Note: the PDK is modified. The flow below ran on ASAP7 with modified .lib files, in which the cells' delays, pin capacitances and power were randomly rescaled. The results are therefore not those of the original ASAP7. The other PDK files (.lef, .gds, wire RC) are unchanged.

File: config.mk
export PLATFORM = asap7
export DESIGN_NAME = x2050roar
export DESIGN_NICKNAME = d
export VERILOG_FILES = /design/src/rtl/x2050roar.sv
export SDC_FILE = /design/constraint.sdc
export NUM_CORES = 1
export LEC_CHECK = 0
export ABC_AREA = 1
export BUFFER_PORTS_ARGS = -buffer_cell BUFx2_ASAP7_75t_R
export CAP_MARGIN = 20
export CELL_PAD_IN_SITES_DETAIL_PLACEMENT = 0
export CELL_PAD_IN_SITES_GLOBAL_PLACEMENT = 1
export CORE_ASPECT_RATIO = 0.75
export CORE_MARGIN = 2
export CORE_UTILIZATION = 43
export CORNER = TC
export DETAILED_ROUTE_END_ITERATION = 7
export PLACE_DENSITY = 0.9
export SETUP_SLACK_MARGIN = 20.0
export SYNTH_ARGS = -nofsm -noshare
export SYNTH_HDL_FRONTEND = slang
export SYNTH_SLANG_ARGS = --single-unit
export TC_NLDM_LIB_FILES = /design/modified/asap7sc7p5t_AO_RVT_TT_nldm_211120.lib /design/modified/asap7sc7p5t_INVBUF_RVT_TT_nldm_220122.lib /design/modified/asap7sc7p5t_OA_RVT_TT_nldm_211120.lib /design/modified/asap7sc7p5t_SIMPLE_RVT_TT_nldm_211120.lib /design/modified/asap7sc7p5t_SEQ_RVT_TT_nldm_220123.lib
File: constraint.sdc
# times in ps, capacitances in fF
create_clock -name i_clk -period 960 [get_ports i_clk]
set_input_delay 192 -clock i_clk [delete_from_list [all_inputs] [get_ports i_clk]]
set_output_delay 192 -clock i_clk [all_outputs]
set_load 5 [all_outputs]
File: src/rtl/x2050roar.sv
// x2050roar: ROS address register (ROAR) sequencer with a registered microword
// stage and a valid/ready handshake toward the microword consumer.
module x2050roar #(
  parameter logic [11:0] RESET_ADDR = 12'h000,
  parameter bit          AUTOSTART  = 1'b0
) (
  input  logic        i_clk,
  input  logic        i_reset,
  output logic [11:0] o_ros_addr,
  input  logic [89:0] i_ros_data,
  input  logic        i_start,
  input  logic [11:0] i_start_addr,
  input  logic [1:0]  i_cond,
  input  logic        i_stop,
  output logic [89:0] o_rosdr,
  output logic        o_valid,
  input  logic        i_ready,
  output logic        o_halted,
  output logic [15:0] o_count
);
  typedef enum logic [1:0] {IDLE, FETCH, PRESENT, HALT} state_t;
  localparam state_t RESET_STATE = AUTOSTART ? FETCH : IDLE;

  state_t      r_state, w_next;
  logic [11:0] r_roar;
  logic [89:0] r_rosdr;
  logic        r_valid, r_halted;
  logic [15:0] r_count;
  logic        w_hs, w_start, w_hold;
  logic [1:0]  w_mode;
  logic [11:0] w_base, w_next_addr;

  assign w_hs    = (r_state == PRESENT) & i_ready;
  assign w_start = ((r_state == IDLE) | (r_state == HALT)) & i_start;
  assign w_base  = r_rosdr[11:0];
  assign w_mode  = r_rosdr[13:12];
  assign w_hold  = w_mode == 2'b11;
  // Next address is purely bitwise: no sequential increment exists.
  assign w_next_addr = w_mode == 2'b00 ? w_base :
                       w_mode == 2'b01 ? {w_base[11:1], w_base[0] | i_cond[0]} :
                                         {w_base[11:2], i_cond};

  always_ff @(posedge i_clk or posedge i_reset)
    if (i_reset) r_state <= RESET_STATE;
    else         r_state <= w_next;

  always_comb begin
    w_next = r_state;
    case (r_state)
      IDLE:    w_next = i_start ? FETCH : IDLE;
      FETCH:   w_next = PRESENT;
      PRESENT: w_next = !i_ready ? PRESENT : i_stop ? IDLE : w_hold ? HALT : FETCH;
      HALT:    w_next = i_start ? FETCH : i_stop ? IDLE : HALT;
      default: w_next = IDLE;
    endcase
  end

  always_ff @(posedge i_clk or posedge i_reset)
    if (i_reset) begin
      r_roar   <= RESET_ADDR;
      r_rosdr  <= '0;
      r_valid  <= 1'b0;
      r_halted <= 1'b0;
      r_count  <= '0;
    end else begin
      if (w_start) r_roar <= i_start_addr;
      else if (w_hs && !i_stop && !w_hold) r_roar <= w_next_addr;
      if (r_state == FETCH) begin
        r_rosdr <= i_ros_data;
        r_valid <= 1'b1;
      end
      if (w_hs) begin
        r_valid <= 1'b0;
        r_count <= r_count + 16'd1;
      end
      // Start beats stop when both arrive in HALT; either one clears the flag.
      if (w_hs && !i_stop && w_hold) r_halted <= 1'b1;
      else if (r_state == HALT && (i_start || i_stop)) r_halted <= 1'b0;
    end

  always_comb begin
    o_ros_addr = r_roar;
    o_rosdr    = r_rosdr;
    o_valid    = r_valid;
    o_halted   = r_halted;
    o_count    = r_count;
  end
endmodule
File: asap7_excerpts/config.mk
# Some lines of asap7/config.mk
# The design's config.mk overrides what is set with ?=.
export DONT_USE_CELLS          = *x1p*_ASAP7* *xp*_ASAP7*
export DONT_USE_CELLS          += SDF* ICG*
export PLACE_DENSITY ?= 0.60
export MIN_ROUTING_LAYER       ?= M2
export MIN_CLK_ROUTING_LAYER   ?= M4
export MAX_ROUTING_LAYER       ?= M7
File: asap7_excerpts/tech.lef
# Some lines of asap7/lef/asap7_tech_1x_201209.lef
LAYER M1
  TYPE ROUTING ;
  DIRECTION VERTICAL ;
  PITCH 0.036 ;
  WIDTH 0.018 ;
END M1
LAYER M2
  TYPE ROUTING ;
  DIRECTION HORIZONTAL ;
  WIDTH 0.018 ;
  PITCH 0.045 0.036 ;
END M2
LAYER M3
  TYPE ROUTING ;
  DIRECTION VERTICAL ;
  PITCH 0.036 ;
  WIDTH 0.018 ;
END M3
LAYER M4
  TYPE ROUTING ;
  DIRECTION HORIZONTAL ;
  PITCH 0.048 ;
  WIDTH 0.024 ;
END M4
LAYER M5
  TYPE ROUTING ;
  DIRECTION VERTICAL ;
  PITCH 0.048 ;
  WIDTH 0.024 ;
END M5
LAYER M6
  TYPE ROUTING ;
  DIRECTION HORIZONTAL ;
  PITCH 0.064 ;
  WIDTH 0.032 ;
END M6
LAYER M7
  TYPE ROUTING ;
  DIRECTION VERTICAL ;
  PITCH 0.064 ;
  WIDTH 0.032 ;
  TYPE ROUTING ;
  DIRECTION VERTICAL ;
END M7
# Some lines of asap7/lef/asap7sc7p5t_28_R_1x_220121a.lef
SITE asap7sc7p5t
  CLASS CORE ;
  SIZE 0.054 BY 0.270 ;
END asap7sc7p5t
File: asap7_excerpts/setRC.tcl
# Some lines of asap7/setRC.tcl
# kohm/um and fF/um, for estimates until the routed wires are extracted.
set_layer_rc -layer M2 -resistance 4.62311E-02 -capacitance 1.84542E-01
set_layer_rc -layer M3 -resistance 3.63251E-02 -capacitance 1.53955E-01
set_layer_rc -layer M4 -resistance 2.03083E-02 -capacitance 1.89434E-01
set_layer_rc -layer M5 -resistance 1.93005E-02 -capacitance 1.71593E-01
set_layer_rc -layer M6 -resistance 1.18619E-02 -capacitance 1.76146E-01
set_layer_rc -layer M7 -resistance 1.25311E-02 -capacitance 1.47030E-01
set_wire_rc -signal -resistance 3.23151E-02 -capacitance 1.73323E-01
set_wire_rc -clock -resistance 5.13971E-02 -capacitance 1.44549E-01
File: asap7_excerpts/modified/cells.lib
/* modified .lib (not the original values) */
/* An excerpt, not the whole library; the values are the modified ones that the flow read. It holds,
   for a selection of cell families, the type with the most instances after synthesis of run 1. It
   also covers part of the worst setup path after layout of run 1. Some of that path's arcs have
   their delay table, with only the index points near the path's slews and loads. Further tables are
   examples, with their first few index points only. All files have the units and conditions of the
   first. Everything else is left out. */
/* /design/modified/asap7sc7p5t_AO_RVT_TT_nldm_211120.lib (modified) */
library (asap7sc7p5t_AO_RVT_TT_nldm_211120) {
  delay_model : table_lookup;
  capacitive_load_unit (1,ff);
  leakage_power_unit : "1pW";
  time_unit : "1ps";
  voltage_unit : "1V";
  nom_voltage : 0.7;
  lu_table_template (delay_template_7x7_x1) {
    variable_1 : input_net_transition;
    variable_2 : total_output_net_capacitance;
  }
  power_lut_template (power_template_7x7_x1) {
    variable_1 : input_transition_time;
    variable_2 : total_output_net_capacitance;
  }
  cell (AO21x1_ASAP7_75t_R) {
    area : 0.08748;
    leakage_power () {
      value : 211.119;
    }
    pin (Y) {
      direction : output;
      function : "(A1 * A2) + (B)";
      timing () {
        related_pin : "A2";
        timing_sense : positive_unate;
        timing_type : combinational;
        cell_fall (delay_template_7x7_x1) {
          index_1 ("160, 320");
          index_2 ("0.72, 1.44");
          values ( \
            "62.447, 67.3243", \
            "80.9463, 86.5094" \
          );
        }
      }
      internal_power () {
        related_pin : "B";
        when : "(!A1 * !A2)";
        rise_power (power_template_7x7_x1) {
          index_1 ("5, 10");
          index_2 ("0.72, 1.44");
          values ( \
            "0.12634, 0.131408", \
            "0.12114, 0.125921" \
          );
        }
      }
    }
    pin (A1) {
      direction : input;
      capacitance : 0.66167;
    }
    pin (A2) {
      direction : input;
      capacitance : 0.678324;
    }
    pin (B) {
      direction : input;
      capacitance : 0.679177;
    }
  }
}
/* /design/modified/asap7sc7p5t_INVBUF_RVT_TT_nldm_220122.lib (modified) */
library (asap7sc7p5t_INVBUF_RVT_TT_nldm_211120) {
  lu_table_template (delay_template_7x7_x1) {
    variable_1 : input_net_transition;
    variable_2 : total_output_net_capacitance;
  }
  cell (BUFx10_ASAP7_75t_R) {
    area : 0.20412;
    pin (Y) {
      direction : output;
      function : "A";
      timing () {
        related_pin : "A";
        timing_sense : positive_unate;
        timing_type : combinational;
        cell_fall (delay_template_7x7_x1) {
          index_1 ("20, 40");
          index_2 ("92.16, 184.32");
          values ( \
            "52.2166, 79.517", \
            "58.3892, 85.6208" \
          );
        }
      }
    }
    pin (A) {
      direction : input;
      capacitance : 1.19487;
    }
  }
  cell (BUFx2_ASAP7_75t_R) {
    area : 0.0729;
    leakage_power () {
      value : 285.13;
    }
    pin (Y) {
      direction : output;
      function : "A";
    }
    pin (A) {
      direction : input;
      capacitance : 0.528936;
    }
  }
  cell (INVx1_ASAP7_75t_R) {
    area : 0.04374;
    leakage_power () {
      value : 78.7846;
    }
    pin (Y) {
      direction : output;
      function : "!A";
      timing () {
        related_pin : "A";
        timing_sense : negative_unate;
        timing_type : combinational;
        cell_rise (delay_template_7x7_x1) {
          index_1 ("80, 160");
          index_2 ("1.44, 2.88, 5.76");
          values ( \
            "42.4662, 58.4985, 82.0226", \
            "57.8401, 80.1221, 112.904" \
          );
        }
      }
    }
    pin (A) {
      direction : input;
      capacitance : 0.657124;
    }
  }
}
/* /design/modified/asap7sc7p5t_OA_RVT_TT_nldm_211120.lib (modified) */
library (asap7sc7p5t_OA_RVT_TT_nldm_211120) {
  lu_table_template (delay_template_7x7_x1) {
    variable_1 : input_net_transition;
    variable_2 : total_output_net_capacitance;
  }
  cell (OAI21x1_ASAP7_75t_R) {
    area : 0.11664;
    leakage_power () {
      value : 232.541;
    }
    pin (Y) {
      direction : output;
      function : "(!A1 * !A2) + (!B)";
      timing () {
        related_pin : "A1";
        timing_sense : negative_unate;
        timing_type : combinational;
        cell_rise (delay_template_7x7_x1) {
          index_1 ("5, 10, 20");
          index_2 ("0.72, 1.44");
          values ( \
            "12.3979, 15.8177", \
            "14.2183, 17.6724", \
            "17.9942, 21.6276" \
          );
        }
      }
    }
    pin (A1) {
      direction : input;
      capacitance : 0.956664;
    }
    pin (A2) {
      direction : input;
      capacitance : 0.819147;
    }
    pin (B) {
      direction : input;
      capacitance : 1.07559;
    }
  }
}
/* /design/modified/asap7sc7p5t_SIMPLE_RVT_TT_nldm_211120.lib (modified) */
library (asap7sc7p5t_SIMPLE_RVT_TT_nldm_211120) {
  lu_table_template (delay_template_7x7_x1) {
    variable_1 : input_net_transition;
    variable_2 : total_output_net_capacitance;
  }
  power_lut_template (power_template_7x7_x1) {
    variable_1 : input_transition_time;
    variable_2 : total_output_net_capacitance;
  }
  cell (AND2x2_ASAP7_75t_R) {
    area : 0.08748;
    leakage_power () {
      value : 298.074;
    }
    pin (Y) {
      direction : output;
      function : "(A * B)";
      timing () {
        related_pin : "A";
        timing_sense : positive_unate;
        timing_type : combinational;
        cell_rise (delay_template_7x7_x1) {
          index_1 ("5, 10, 20");
          index_2 ("1.44, 2.88, 5.76");
          values ( \
            "20.6027, 24.4018, 31.0024", \
            "21.8869, 25.6746, 32.3006", \
            "24.3346, 28.1157, 34.7249" \
          );
        }
      }
    }
    pin (A) {
      direction : input;
      capacitance : 0.555825;
    }
    pin (B) {
      direction : input;
      capacitance : 0.60527;
    }
  }
  cell (NAND2x1_ASAP7_75t_R) {
    area : 0.08748;
    leakage_power () {
      value : 113.132;
    }
    pin (Y) {
      direction : output;
      function : "(!A) + (!B)";
      timing () {
        related_pin : "A";
        timing_sense : negative_unate;
        timing_type : combinational;
        cell_rise (delay_template_7x7_x1) {
          index_1 ("5, 10");
          index_2 ("0.72, 1.44, 2.88");
          values ( \
            "10.9997, 14.1418, 20.2702", \
            "12.818, 16.0632, 22.1712" \
          );
        }
      }
    }
    pin (A) {
      direction : input;
      capacitance : 0.960478;
    }
    pin (B) {
      direction : input;
      capacitance : 0.960621;
    }
  }
  cell (NOR2x1_ASAP7_75t_R) {
    area : 0.08748;
    leakage_power () {
      value : 96.0135;
    }
    pin (Y) {
      direction : output;
      function : "(!A * !B)";
      internal_power () {
        related_pin : "B";
        rise_power (power_template_7x7_x1) {
          index_1 ("5, 10, 20");
          index_2 ("0.72, 1.44, 2.88");
          values ( \
            "0.278259, 0.283712, 0.287631", \
            "0.269437, 0.277828, 0.280156", \
            "0.26338, 0.267851, 0.272819" \
          );
        }
      }
    }
    pin (A) {
      direction : input;
      capacitance : 0.981333;
    }
    pin (B) {
      direction : input;
      capacitance : 0.996836;
    }
  }
  cell (NOR2x2_ASAP7_75t_R) {
    area : 0.1458;
    pin (Y) {
      direction : output;
      function : "(!A * !B)";
      timing () {
        related_pin : "B";
        timing_sense : negative_unate;
        timing_type : combinational;
        cell_fall (delay_template_7x7_x1) {
          index_1 ("20, 40, 80, 160");
          index_2 ("1.44, 2.88");
          values ( \
            "11.6858, 14.7956", \
            "15.2639, 19.5441", \
            "20.1526, 25.8829", \
            "26.9208, 34.7013" \
          );
        }
      }
    }
    pin (A) {
      direction : input;
      capacitance : 1.89217;
    }
    pin (B) {
      direction : input;
      capacitance : 2.00981;
    }
  }
  cell (OR3x1_ASAP7_75t_R) {
    area : 0.08748;
    leakage_power () {
      value : 141.265;
    }
    pin (Y) {
      direction : output;
      function : "(A) + (B) + (C)";
      timing () {
        related_pin : "A";
        timing_sense : positive_unate;
        timing_type : combinational;
        cell_rise (delay_template_7x7_x1) {
          index_1 ("5, 10, 20");
          index_2 ("0.72, 1.44");
          values ( \
            "11.442, 14.0739", \
            "12.8831, 15.51", \
            "15.3556, 17.9889" \
          );
        }
      }
    }
    pin (A) {
      direction : input;
      capacitance : 0.485037;
    }
    pin (B) {
      direction : input;
      capacitance : 0.453511;
    }
    pin (C) {
      direction : input;
      capacitance : 0.453745;
    }
  }
  cell (TIEHIx1_ASAP7_75t_R) {
    area : 0.04374;
    leakage_power () {
      value : 0.868065;
    }
    pin (H) {
      direction : output;
      function : "1";
    }
  }
  cell (XOR2x1_ASAP7_75t_R) {
    area : 0.17496;
    leakage_power () {
      value : 392.2;
    }
    pin (Y) {
      direction : output;
      function : "(A * !B) + (!A * B)";
      timing () {
        related_pin : "A";
        timing_sense : positive_unate;
        timing_type : combinational;
        when : "!B";
        cell_rise (delay_template_7x7_x1) {
          index_1 ("5, 10, 20");
          index_2 ("0.72, 1.44");
          values ( \
            "27.3313, 32.3443", \
            "30.05, 34.9647", \
            "35.1614, 40.027" \
          );
        }
      }
    }
    pin (A) {
      direction : input;
      capacitance : 1.26077;
    }
    pin (B) {
      direction : input;
      capacitance : 1.26374;
    }
  }
}
/* /design/modified/asap7sc7p5t_SEQ_RVT_TT_nldm_220123.lib (modified) */
library (asap7sc7p5t_SEQ_RVT_TT_nldm_220123) {
  lu_table_template (delay_template_7x7) {
    variable_1 : input_net_transition;
    variable_2 : total_output_net_capacitance;
  }
  power_lut_template (passive_power_template_7x1) {
    variable_1 : input_transition_time;
  }
  cell (DFFASRHQNx1_ASAP7_75t_R) {
    area : 0.37908;
    leakage_power () {
      value : 328.953;
    }
    pin (QN) {
      direction : output;
      function : "IQN";
      timing () {
        related_pin : "CLK";
        timing_sense : non_unate;
        timing_type : rising_edge;
        cell_fall (delay_template_7x7) {
          index_1 ("5, 10, 20");
          index_2 ("5.76, 11.52");
          values ( \
            "116.129, 147.254", \
            "118.619, 149.751", \
            "123.462, 154.597" \
          );
        }
      }
    }
    pin (CLK) {
      direction : input;
      capacitance : 0.45827;
      internal_power () {
        when : "(!D * !RESETN * !SETN * !QN)";
        rise_power (passive_power_template_7x1) {
          index_1 ("5, 10, 20");
          values ( \
            "0.288375, 0.285237, 0.279966" \
          );
        }
      }
    }
    pin (D) {
      direction : input;
      capacitance : 0.556062;
    }
    pin (RESETN) {
      direction : input;
      capacitance : 0.732392;
    }
    pin (SETN) {
      direction : input;
      capacitance : 1.06866;
    }
    ff (IQN,IQNN) {
      clear : "!SETN";
      clocked_on : "CLK";
      next_state : "!D";
      preset : "!RESETN";
    }
  }
}
The following results are with the modified .lib, not the original.
After elaboration in Yosys (flattened, before gate mapping)
Index checks and enable logic that the tools add are counted.
Cells by class
  add/subtract/negate cells: 1
  eq/ne operators: 5
  multiplexer cells: 15
  bitwise operators: 4
  reduce and logical (&&, ||, !) cells: 12
Operator list (number)
  $mux 12: 2
  $add 16x1->16 const B: 1
  $mux 2: 7
  $pmux 2 s4: 1
  $eq 2x2->1 const B: 3
  $reduce_bool 2->1: 3
  $mux 1: 5
  $eq 2x1->1 const B: 2
  $logic_and 1x1->1: 4
  $logic_not 2->1: 2
  $and 1x1->1: 2
  $logic_not 1->1: 2
  $or 1x1->1: 2
  $logic_or 1x1->1: 1
Word-level totals
  register bits: 122
  output and inout port bits: 120

Longest topological paths before layout
Gate-level depths: netlist of run 1.
  depth in word-level cells: 6
  depth in mapped cells: 7
  depth with buffers taken out: 6

Worst setup path before layout of run 1
Ideal clock, no wire load.
  path type: input port to flip-flop
  start point: in i_ready
  end point: reg r_count[9] (netlist: o_count[9])
  data arrival time: 323.5 ps
  data required time: 920.2 ps
  path slack: 596.7 ps
  stages on the path: 6
  buffers on the path: 0
  cell sequence: NAND2x2 -> NOR2x2 -> INVx3 -> OR2x2 -> OAI21x1 -> NAND2x1
On the way
  cells in the longest elaborated chain, start to end: 1
RTL lines
  start: declaration: RTL line 17  | input logic i_ready,
  $and 1x1->1: RTL line 33  | assign w_hs = (r_state == PRESENT) & i_ready;
  end signal: assignment: RTL line 74  | r_count <= r_count + 16'd1;
  end: declaration: RTL line 28  | logic [15:0] r_count;
Every way passes these cells.
A chain may end at the register's enable or synchronous reset.

Final worst setup path of run 1
  start point: reg r_state[1]
  end point: reg r_rosdr[64] (netlist: o_rosdr[64])
On the way
  cells in the longest elaborated chain, start to end: 1
RTL lines
  start: declaration: RTL line 24  | state_t r_state, w_next;
  start signal: assignment: RTL line 45  | else r_state <= w_next;
  $eq 2x1->1: RTL line 68  | if (r_state == FETCH) begin
  end signal: assignment: RTL line 69  | r_rosdr <= i_ros_data;
  end: declaration: RTL line 26  | logic [89:0] r_rosdr;
Every way passes these cells.

Cells and area after synthesis of run 1, for the excerpt's cell types
Cells by type
  INVx1: number 127, area 5.555 µm²
  NOR2x1: number 126, area 11.022 µm²
  DFFASRHQNx1: number 122, area 46.248 µm²
  AO21x1: number 92, area 8.048 µm²
  NAND2x1: number 38, area 3.324 µm²
  OAI21x1: number 19, area 2.216 µm²
  OR3x1: number 17, area 1.487 µm²
  BUFx2: number 14, area 1.021 µm²
  AND2x2: number 4, area 0.350 µm²
  NOR2x2: number 3, area 0.437 µm²
  XOR2x1: number 2, area 0.350 µm²
  TIEHIx1: number 1, area 0.044 µm²
  types not in the excerpt (14): number 58, area 7.290 µm²
  total: number 623, area 87.393 µm²

Worst setup path after layout of run 1, arc by arc
Loads are pin plus wire capacitance. Wire resistance can move a delay away from a plain table lookup.
Launch
  path type: flip-flop to flip-flop
  clock arrival at the launching flip-flop: 70.5 ps
Arc by arc
  DFFASRHQNx1: timing arc CLK to QN, transitions rise to fall, wire delay to the input 0.0 ps, input transition 12.6 ps, fanout 6, load capacitance 6.34 fF, arc delay 122.6 ps, output arrival 193.1 ps
  INVx1: timing arc A to Y, transitions fall to rise, wire delay to the input 0.8 ps, input transition 89.2 ps, fanout 1, load capacitance 2.11 fF, arc delay 52.0 ps, output arrival 246.0 ps
  NOR2x2: timing arc B to Y, transitions rise to fall, wire delay to the input 0.1 ps, input transition 61.7 ps, fanout 1, load capacitance 1.24 fF, arc delay 17.2 ps, output arrival 263.3 ps
  BUFx10: timing arc A to Y, transitions fall to fall, wire delay to the input 0.1 ps, input transition 26.7 ps, fanout 181, load capacitance 171.03 fF, arc delay 38.1 ps, output arrival 301.5 ps
  AO21x1: timing arc A2 to Y, transitions fall to fall, wire delay to the input 153.9 ps, input transition 483.7 ps, fanout 1, load capacitance 0.76 fF, arc delay 100.2 ps, output arrival 555.6 ps
At the end point
  data arrival time: 555.7 ps
  data required time: 1019.3 ps
  path slack: 463.6 ps

The following results are with the modified .lib, not the original.
==> flow_metrics.py, run 1 <==
metrics = {
    "worst_setup_path": {
        "startpoint_type": "flop",
        "rrSetupSlack_ps": 464,
        "timing.rr.start": "r_state[1]$_DFF_PP0_",
        "crit_path_end_kind": "flop",
        "worstReg2RegEnd": "o_rosdr[64]$_DFFE_PP0P_",
        "critPathMaxFanout": 181,
        "critPathRequiredTime_ps": 1019,
        "critPathArrivalTime_ps": 556,
        "r2r.worst_path.cells": 4,
        "path_class": "flop to flop",
    },
    "synthesis": {
        "synth_area_leaders": "DFFASRHQNx1, NOR2x1, AO21x1, INVx1, NAND2x1",
        "post_synth.cell_area_avg_um2": 0.140,
        "syn-cell-area_um2": 87.4,
        "ys_seq_elements": 122,
        "yosysWarnings": 1,
        "ys.flop_type": "DFFASRHQNx1",
        "synth_top_area_share_pct": 52.9,
        "syn_inst": 623,
        "ys_seq_area_share_pct": 52.9,
        "ys_async_sr_fraction_pct": 100,
        "ys_types": 26,
        "synth_top_cell_by_area": "DFFASRHQNx1",
    },
    "sta": {
        "relSlewSlack_pct": -56.1,
        "fin_hold_ws_ps": 78.3,
        "grt_setup_unrepaired": "no",
        "setup_violations": 0,
        "setup_ws_ps": 464,
        "fin_skew_ps": 3.74,
        "min_period_ps": 496,
        "maxSlewViolCount": 133,
        "hold_viol_final": 0,
        "finalCritPeriodShare_pct": 51.7,
        "worst_slew_pin_slew_ps": 500,
        "max_freq_mhz": 2010,
        "fin_setup_tns_ps": 0,
    },
    "floorplanning": {
        "rows": 45,
        "die_y_um": 16.3,
        "io_pins": 229,
        "design.core.area_um2": 199,
        "initial_utilization_pct": 44.0,
        "die-area_um2": 334,
        "die_w_um": 20.5,
    },
    "layout": {
        "syn_to_final_growth_pct": 31.9,
        "stdcell_area_um2": 115,
        "regArea_um2": 46.2,
        "final_common_cell": "BUFx2",
        "fill_cells": 1143,
        "diodes": 0,
        "layout_common_cells": "BUFx2, INVx1, NOR2x1",
        "multi_input_area_um2": 33.1,
        "final_core_util_pct": 58.0,
        "drive_gt1_share_pct": 29.2,
        "stdcell_count": 1069,
        "fin_nets": 1075,
    },
    "global_routing": {
        "grt_remaining_overflow": 0,
        "grt_pass1_wl_mm": 3.19,
        "grt_usage_pct": 7.62,
        "grt_max_degree": 182,
        "first_global_vias": 5784,
    },
    "detailed_routing": {
        "drc_errors": 0,
        "routedWlPerCell_um": 1.97,
        "wl_mm": 2.11,
        "routedLengthm2_um": 710,
        "final_antenna_net_count": 0,
        "vias": 6286,
        "vias_per_cell": 5.88,
        "dr_wl_m4_um": 386,
        "topRoutingLayerUsed": "M5",
        "drtIter0Drc": 139,
        "dr.pass1.iters": 4,
        "wl_m3_um": 835,
    },
    "hold_path": {
        "min_path_cells": 1,
        "worst_hold_path.endpoint": "o_halted$_DFFE_PP0P_",
        "hp-class": "flop to flop",
        "hold_start": "o_halted$_DFFE_PP0P_",
    },
    "clocking": {
        "postCtsResizedCells": 0,
        "root_buffer": "BUFx4",
        "ctsLongestPathBuffers": 2,
        "htreeDepth": 4,
        "insertion_delay_ps": 71,
        "numCtsBuffers": 17,
        "cts_tree": "done",
        "cts.clk_slew.worst_paths_ps": 13,
        "cts_setup_buffers": 0,
        "hold_buffers": 0,
        "cts.sinks": 122,
    },
    "run_status": {
        "violations": "max-slew violations",
        "status": "complete, but fails checks",
    },
    "place": {
        "io_buffers": 228,
        "gp_congestion": 0.563,
        "place_area_um2": 110,
        "hpwlAfterDp_mm": 1.65,
        "placed_cells": 1037,
        "place_worst_setup_slack_ps": 517,
    },
    "power": {
        "finalPower_mw": 1.00,
        "p_per_area_nw_per_um2": 8680,
        "vdd_drop_max_v": 0.00346,
        "power.leakage_nw": 115,
    },
    "job": {
        "maxCapViolCount": 0,
    },
}
[where the power goes]
group	leakage (nW)	total [mW]	internal, mW	switching, mW
clock network	15.0	0.178	0.107	0.0707
logic	77.1	0.503	0.208	0.296
registers	23.4	0.319	0.262	0.0576
total	115	1.00	0.576	0.424
[layout make-up]
class | instances | share of cell area, %
tie | 122 | 4.63
clock inverter | 12 | 0.999
sequential | 122 | 40.1
tap | 90 | 2.28
inverter | 128 | 4.92
multi-input combinational | 344 | 28.7
clock buffer | 20 | 3.54
timing repair buffer | 231 | 14.8
[critical path, cell delays in order, from the launching register on]
cell,delay (ps)
DFFASRHQNx1,123
INVx1,52
NOR2x2,17
BUFx10,38
AO21x1,100
[logic make-up after synthesis]
group                  count (synthesis)  share of synthesized area [%]
AND/OR/NAND/NOR                      223                           24.6
XOR/XNOR                               4                          0.767
AO/OA/AOI/OAI                        117                           12.5
other                                  1                         0.0501
flip-flops                           122                           52.9
buffers and inverters                156                           9.14
[worst max path at each step]
stage,from,end,slack (ps)
finish,r_state[1]$_DFF_PP0_,o_rosdr[64]$_DFFE_PP0P_,464
global route,o_rosdr[13]$_DFFE_PP0P_,o_rosdr[13],480
CTS,o_rosdr[13]$_DFFE_PP0P_,o_rosdr[13],488
detailed placement,i_ready,o_ros_addr[5]$_DFFE_PP0P_,517
global placement,i_ready,o_ros_addr[4]$_DFFE_PP0P_,519
floorplan,i_reset,o_count[0]$_DFFE_PP0P_,284
[Yosys cell counts (2+ instances only)]
| cell | number |
|---|---|
| BUFx2 | 14 |
| OR4x1 | 3 |
| OR3x1 | 17 |
| OR2x2 | 5 |
| AND3x1 | 2 |
| AND2x2 | 4 |
| BUFx3 | 12 |
| BUFx6f | 2 |
| AO21x1 | 92 |
| NOR2x2 | 3 |
| NOR2x1 | 126 |
| INVx1 | 127 |
| NOR3x1 | 5 |
| OAI21x1 | 19 |
| XOR2x1 | 2 |
| NAND3x1 | 17 |
| NAND2x2 | 2 |
| NAND2x1 | 38 |
| OA21x2 | 4 |
| XOR2x2 | 2 |
| DFFASRHQNx1 | 122 |
[sequential cells by signal, indices dropped and copies added, names as in the netlist]
register    count
o_count        16
o_halted        1
o_ros_addr     12
o_rosdr        90
o_valid         1
r_state         2
[layer usage]
layer	global-route usage, %	up-vias
M4	6.84	152
M2	15.2	3250
M3	12.4	435
M1	-	2449
M7	0	-
M6	0	0
M5	3.82	0
Power figures use the tool's default switching activity.
==> run 2, diff against run 1 <==
--- a/config.mk
+++ b/config.mk
@@ -12,10 +12,10 @@
 export CELL_PAD_IN_SITES_GLOBAL_PLACEMENT = 1
 export CORE_ASPECT_RATIO = 0.75
 export CORE_MARGIN = 2
-export CORE_UTILIZATION = 43
+export CORE_UTILIZATION = 36
 export CORNER = TC
 export DETAILED_ROUTE_END_ITERATION = 7
-export PLACE_DENSITY = 0.9
+export PLACE_DENSITY = 0.81
 export SETUP_SLACK_MARGIN = 20.0
 export SYNTH_ARGS = -nofsm -noshare
 export SYNTH_HDL_FRONTEND = slang
==> constraint.sdc (replaced) <==
# times in ps, capacitances in fF
create_clock -name i_clk -period 410 [get_ports i_clk]
set_input_delay 82 -clock i_clk [delete_from_list [all_inputs] [get_ports i_clk]]
set_output_delay 82 -clock i_clk [all_outputs]
set_load 5 [all_outputs]
The following results are with the modified .lib, not the original.
==> flow_metrics.py, run 2 (synthesis gave the netlist of run 1 again) <==
metrics = {
    "run_status": {
        "status": "finished clean",
    },
    "place": {
        "hpwlAfterDp_mm": 1.76,
        "io_buffers": 228,
        "placed_cells": 1051,
        "place_area_um2": 111,
        "place_worst_setup_slack_ps": 80.7,
        "gp_congestion": 0.554,
    },
    "worst_setup_path": {
        "critPathMaxFanout": 7,
        "critPathRequiredTime_ps": 328,
        "startpoint_type": "flop",
        "path_class": "flop to output port",
        "critPathArrivalTime_ps": 278,
        "crit_path_end_kind": "output port",
        "r2r.worst_path.cells": 4,
    },
    "floorplanning": {
        "io_pins": 229,
        "design.core.area_um2": 237,
        "die_y_um": 17.5,
        "initial_utilization_pct": 36.8,
        "die-area_um2": 385,
        "rows": 49,
        "die_w_um": 22.0,
    },
    "sta": {
        "maxSlewViolCount": 0,
        "grt_setup_unrepaired": "no",
        "fin_hold_ws_ps": 17.4,
        "fin_setup_tns_ps": 0,
        "relSlewSlack_pct": 52.1,
        "min_period_ps": 360,
        "hold_viol_final": 0,
        "finalCritPeriodShare_pct": 87.7,
        "fin_skew_ps": 4.79,
        "setup_violations": 0,
        "worst_slew_pin_slew_ps": 153,
        "setup_ws_ps": 50.3,
        "max_freq_mhz": 2780,
    },
    "power": {
        "p_per_area_nw_per_um2": 20100,
        "sw_frac_of_total_pct": 42.8,
        "power.leakage_nw": 118,
        "p_int_mw": 1.34,
        "vdd_drop_max_v": 0.00471,
        "switchingPower_mw": 0.999,
        "p_seq_share_pct": 31.9,
        "p_comb_share_pct": 50.3,
        "finalPower_mw": 2.34,
        "clockPowerShare_pct": 17.8,
    },
    "job": {
        "maxCapViolCount": 0,
    },
    "clocking": {
        "hold_buffers": 0,
        "insertion_delay_ps": 73,
        "ctsLongestPathBuffers": 2,
        "numCtsBuffers": 17,
        "postCtsResizedCells": 0,
        "root_buffer": "BUFx4",
        "htreeDepth": 4,
        "cts_tree": "done",
        "cts_setup_buffers": 0,
        "cts.sinks": 122,
        "cts.clk_slew.worst_paths_ps": 15,
    },
    "layout": {
        "fill_cells": 1298,
        "layout_common_cells": "BUFx2, INVx1, NOR2x1",
        "largest_reg_flops": 90,
        "fin_nets": 1081,
        "final_core_util_pct": 49.0,
        "syn_to_final_growth_pct": 32.9,
        "stdcell_count": 1082,
        "diodes": 0,
        "final_common_cell": "BUFx2",
        "drive_gt1_share_pct": 29.6,
        "stdcell_area_um2": 116,
    },
    "global_routing": {
        "grt_max_degree": 88,
        "grt_usage_pct": 7.05,
        "grt.m3_usage_pct": 11.0,
        "grt_pass1_wl_mm": 3.37,
        "grt-busiest-layer": "M2",
        "grt_use_m4_pct": 5.79,
        "grtUsagem2_pct": 14.6,
        "grt_remaining_overflow": 0,
        "first_global_vias": 5803,
    },
    "detailed_routing": {
        "vias": 6254,
        "vias_per_cell": 5.78,
        "wl_mm": 2.24,
        "drtIter0Drc": 190,
        "final_antenna_net_count": 0,
        "routedWlPerCell_um": 2.07,
        "dr.pass1.iters": 3,
        "drc_errors": 0,
    },
    "hold_path": {
        "hp-class": "input port to async pin",
    },
}
==> run 2: cell types whose count changed in the layout (fill, tap and decap cells not counted), sizes merged <==
cell	previous run	this run
BUF	251	256
==> run 2: routing by layer <==
metal | up-vias | wire, um
M1 | 2459 | -
M2 | 3226 | 831
M3 | 417 | 840
M4 | 150 | 338
M5 | 2 | 225
M6 | 0 | 0
M7 | - | 0
==> run 2: cell type report <==
class | instances | area, um2 | area share [%]
inverters | 128 | 5.69 | 4.90
tie cells | 122 | 5.34 | 4.59
well taps | 98 | 2.86 | 2.46
repair buffers | 237 | 17.8 | 15.3
clock inverters | 12 | 1.15 | 0.992
multi-input cells | 344 | 33.1 | 28.5
flip-flops and latches | 122 | 46.2 | 39.8
clock buffers | 19 | 4.01 | 3.45
==> run 2: final timing paths <==
path / from / slack (ps) / endpoint
worst max-delay path: o_rosdr[13]$_DFFE_PP0P_ / 50 / o_rosdr[13]
worst min-delay path: i_reset / 17 / o_rosdr[41]$_DFFE_PP0P_
worst max register to register: r_state[0]$_DFF_PP0_ / 79 / o_rosdr[49]$_DFFE_PP0P_
worst min register to register: o_halted$_DFFE_PP0P_ / 78 / o_halted$_DFFE_PP0P_
max in group asynchronous: i_reset / 274 / o_rosdr[87]$_DFFE_PP0P_
min in group i_clk: i_ros_data[75] / 29 / o_rosdr[75]$_DFFE_PP0P_
==> run 2: critical path, cell delays in order, from the launching register on <==
cell	delay, ps
DFFASRHQNx1	123
INVx1	47
BUFx2	34
==> run 2: power by group through the flow <==
stage / registers, mW / logic (mW) / clock network [mW]
after floorplan: 0.732 / 0.929 / 0
after global placement: 0.752 / 1.18 / 0
after detailed placement: 0.751 / 1.19 / 0
after CTS: 0.747 / 1.19 / 0.421
after global routing: 0.756 / 1.23 / 0.434
final: 0.745 / 1.17 / 0.416
==> run 3, diff against run 2 <==
--- a/config.mk
+++ b/config.mk
@@ -5,7 +5,6 @@
 export SDC_FILE = /design/constraint.sdc
 export NUM_CORES = 1
 export LEC_CHECK = 0
-export ABC_AREA = 1
 export BUFFER_PORTS_ARGS = -buffer_cell BUFx2_ASAP7_75t_R
 export CAP_MARGIN = 20
 export CELL_PAD_IN_SITES_DETAIL_PLACEMENT = 0
The following results are with the modified .lib, not the original.
==> flow_metrics.py, run 3 <==
metrics = {
    "run_status": {
        "status": "finished clean",
    },
    "floorplanning": {
        "die_y_um": 17.2,
        "io_pins": 229,
        "die-area_um2": 370,
        "rows": 48,
        "design.core.area_um2": 227,
        "die_w_um": 21.6,
        "initial_utilization_pct": 36.7,
    },
    "sta": {
        "hold_viol_final": 0,
        "worst_slew_pin_slew_ps": 195,
        "fin_skew_ps": 4.14,
        "fin_setup_tns_ps": 0,
        "maxSlewViolCount": 0,
        "setup_violations": 0,
        "max_freq_mhz": 2910,
        "min_period_ps": 344,
        "grt_setup_unrepaired": "no",
        "finalCritPeriodShare_pct": 83.9,
        "relSlewSlack_pct": 39.1,
    },
    "layout": {
        "fill_cells": 1258,
        "fin_nets": 1011,
        "multi_input_area_um2": 28.4,
        "largest_reg_flops": 90,
        "final_common_cell": "BUFx2",
        "stdcell_area_um2": 112,
        "stdcell_count": 1011,
        "diodes": 0,
        "final_core_util_pct": 49.3,
        "syn_to_final_growth_pct": 34.4,
        "drive_gt1_share_pct": 42.3,
        "regArea_um2": 46.2,
        "layout_common_cells": "BUFx2, INVx1, DFFASRHQNx1, TIEHIx1, AO21x1",
    },
    "synthesis": {
        "ys_seq_area_share_pct": 55.6,
        "synth_area_leaders": "DFFASRHQNx1, OA21x2, AO21x1, INVx1, BUFx2",
        "yosys-top-cells-count": "INVx1, DFFASRHQNx1, AO21x1, OA21x2, BUFx2",
        "synth_top_area_share_pct": 55.6,
        "syn-cell-area_um2": 83.2,
        "yosysWarnings": 1,
        "yosysMostFrequentCell": "INVx1",
        "ys_types": 25,
        "ys_seq_elements": 122,
        "ys.flop_type": "DFFASRHQNx1",
        "syn_inst": 562,
        "ys_async_sr_fraction_pct": 100,
        "synth_top_cell_by_area": "DFFASRHQNx1",
        "post_synth.cell_area_avg_um2": 0.148,
    },
    "worst_setup_path": {
        "path_class": "flop to flop",
        "crit_path_cell_trace": "BUFx6f > BUFx3 > AO21x1 > OA21x2",
        "critPathTopFamily": "buffers and inverters",
        "critPathBufInv": 2,
        "timing.rr.start": "r_state[1]$_DFF_PP0_",
        "critPathMaxFanout": 62,
        "critPathRequiredTime_ps": 453,
        "critPathArrivalTime_ps": 387,
        "critPathLaunch": "r_state[1]$_DFF_PP0_",
        "startpoint_type": "flop",
        "critPathSlowestCell": "DFFASRHQNx1",
        "crit_path_end_kind": "flop",
        "slowest_delay_ps": 94,
    },
    "detailed_routing": {
        "final_antenna_net_count": 0,
        "vias_per_cell": 6.29,
        "vias": 6355,
        "dr.pass1.iters": 4,
        "routedWlPerCell_um": 2.29,
        "wl_mm": 2.32,
        "drtIter0Drc": 222,
        "drc_errors": 0,
    },
    "clocking": {
        "insertion_delay_ps": 72,
        "root_buffer": "BUFx4",
        "numCtsBuffers": 17,
        "hold_buffers": 0,
        "cts_setup_buffers": 0,
        "htreeDepth": 4,
        "cts.sinks": 122,
        "cts.clk_slew.worst_paths_ps": 14,
        "postCtsResizedCells": 0,
        "cts_tree": "done",
        "ctsLongestPathBuffers": 2,
    },
    "power": {
        "switchingPower_mw": 0.950,
        "p_comb_share_pct": 52.1,
        "vdd_drop_max_v": 0.00522,
        "p_int_mw": 1.50,
        "power.leakage_nw": 127,
        "sw_frac_of_total_pct": 38.7,
        "p_per_area_nw_per_um2": 21900,
        "p_seq_share_pct": 29.2,
        "clockPowerShare_pct": 18.7,
    },
    "global_routing": {
        "grt-busiest-layer": "M2",
        "grt_usage_pct": 7.50,
        "grt_remaining_overflow": 0,
        "grt.m3_usage_pct": 11.5,
        "grt_max_degree": 63,
        "grt_pass1_wl_mm": 3.45,
        "first_global_vias": 5964,
        "grt_use_m4_pct": 7.72,
        "grtUsagem2_pct": 15.8,
    },
    "hold_path": {
        "hp-class": "input port to async pin",
    },
    "place": {
        "place_area_um2": 106,
        "io_buffers": 228,
        "placed_cells": 979,
        "gp_congestion": 0.552,
        "hpwlAfterDp_mm": 1.74,
    },
    "job": {
        "maxCapViolCount": 0,
    },
}
-- run 3: cell types whose count changed after synthesis, moves of 6 or more --
| cell | delta |
|---|---|
| AOI211x1 | +10 |
| OA21x2 | +90 |
| BUFx2 | +20 |
| NAND3x1 | -17 |
| XNOR2x1 | +6 |
| BUFx3 | -9 |
| NOR2x1 | -121 |
| AO21x1 | +12 |
| XNOR2x2 | +9 |
| NAND2x1 | -33 |
| OAI21x1 | -16 |
| OR3x1 | -11 |
| AND4x1 | +10 |
-- run 3: cells by family after synthesis --
family          after synthesis  synth area share [%]
flops                       122                  55.6
buf+inv                     163                  10.2
compound gates              217                  26.1
other cells                   1                0.0526
simple gates                 44                  5.05
xor+xnor                     15                  3.00
-- run 3: power groups by stage --
stage                     Sequential (mW)  Combinational [mW]  Clock (mW)
after floorplan                     0.716                1.02           0
after global placement              0.723                1.28           0
after detailed placement            0.724                1.29           0
after CTS                           0.717                1.29       0.465
after global routing                0.725                1.34       0.479
final                               0.716                1.28       0.458
-- run 3: path summary, 6_finish.rpt --
| check | endpoint | slack [ps] | cells after the start |
|---|---|---|---|
| max in group asynchronous | o_rosdr[68]$_DFFE_PP0P_ | 271 | 3 |
| worst min-delay path | o_rosdr[81]$_DFFE_PP0P_ | 18 | 2 |
| min in group i_clk | o_rosdr[22]$_DFFE_PP0P_ | 26 | 2 |
| worst max-delay path | o_rosdr[8]$_DFFE_PP0P_ | 66 | 4 |
| worst max register to register | o_rosdr[8]$_DFFE_PP0P_ | 66 | 4 |
| worst min register to register | o_valid$_DFFE_PP0P_ | 82 | 1 |
-- run 3: routing by layer --
metal | wire, um | part of all wire (%) | vias to the layer above
M1 | - | - | 2369
M2 | 848 | 37 | 3385
M3 | 869 | 38 | 475
M4 | 474 | 20 | 126
M5 | 125 | 5.4 | 0
M6 | 0 | 0 | 0
M7 | 0 | 0 | -
-- run 3: area by class of cell --
cell class / instances / area share, %
clock inverters: 9 / 0.652
multi-input cells: 276 / 25.4
clock buffers: 23 / 4.47
tie cells: 122 / 4.77
inverters: 124 / 4.94
repair buffers: 239 / 15.9
flip-flops and latches: 122 / 41.4
well taps: 96 / 2.50
-- run 3: per-stage QoR --
stage,hold slack (ps),worst slack (ps),power [mW]
2_1_floorplan,77.4,98.6,1.73
3_3_place_gp,80.9,81.9,2.00
3_5_place_dp,83.0,82.3,2.01
4_1_cts,20.4,72.0,2.47
5_1_grt,15.5,53.2,2.54
6_report,17.8,66.1,2.45
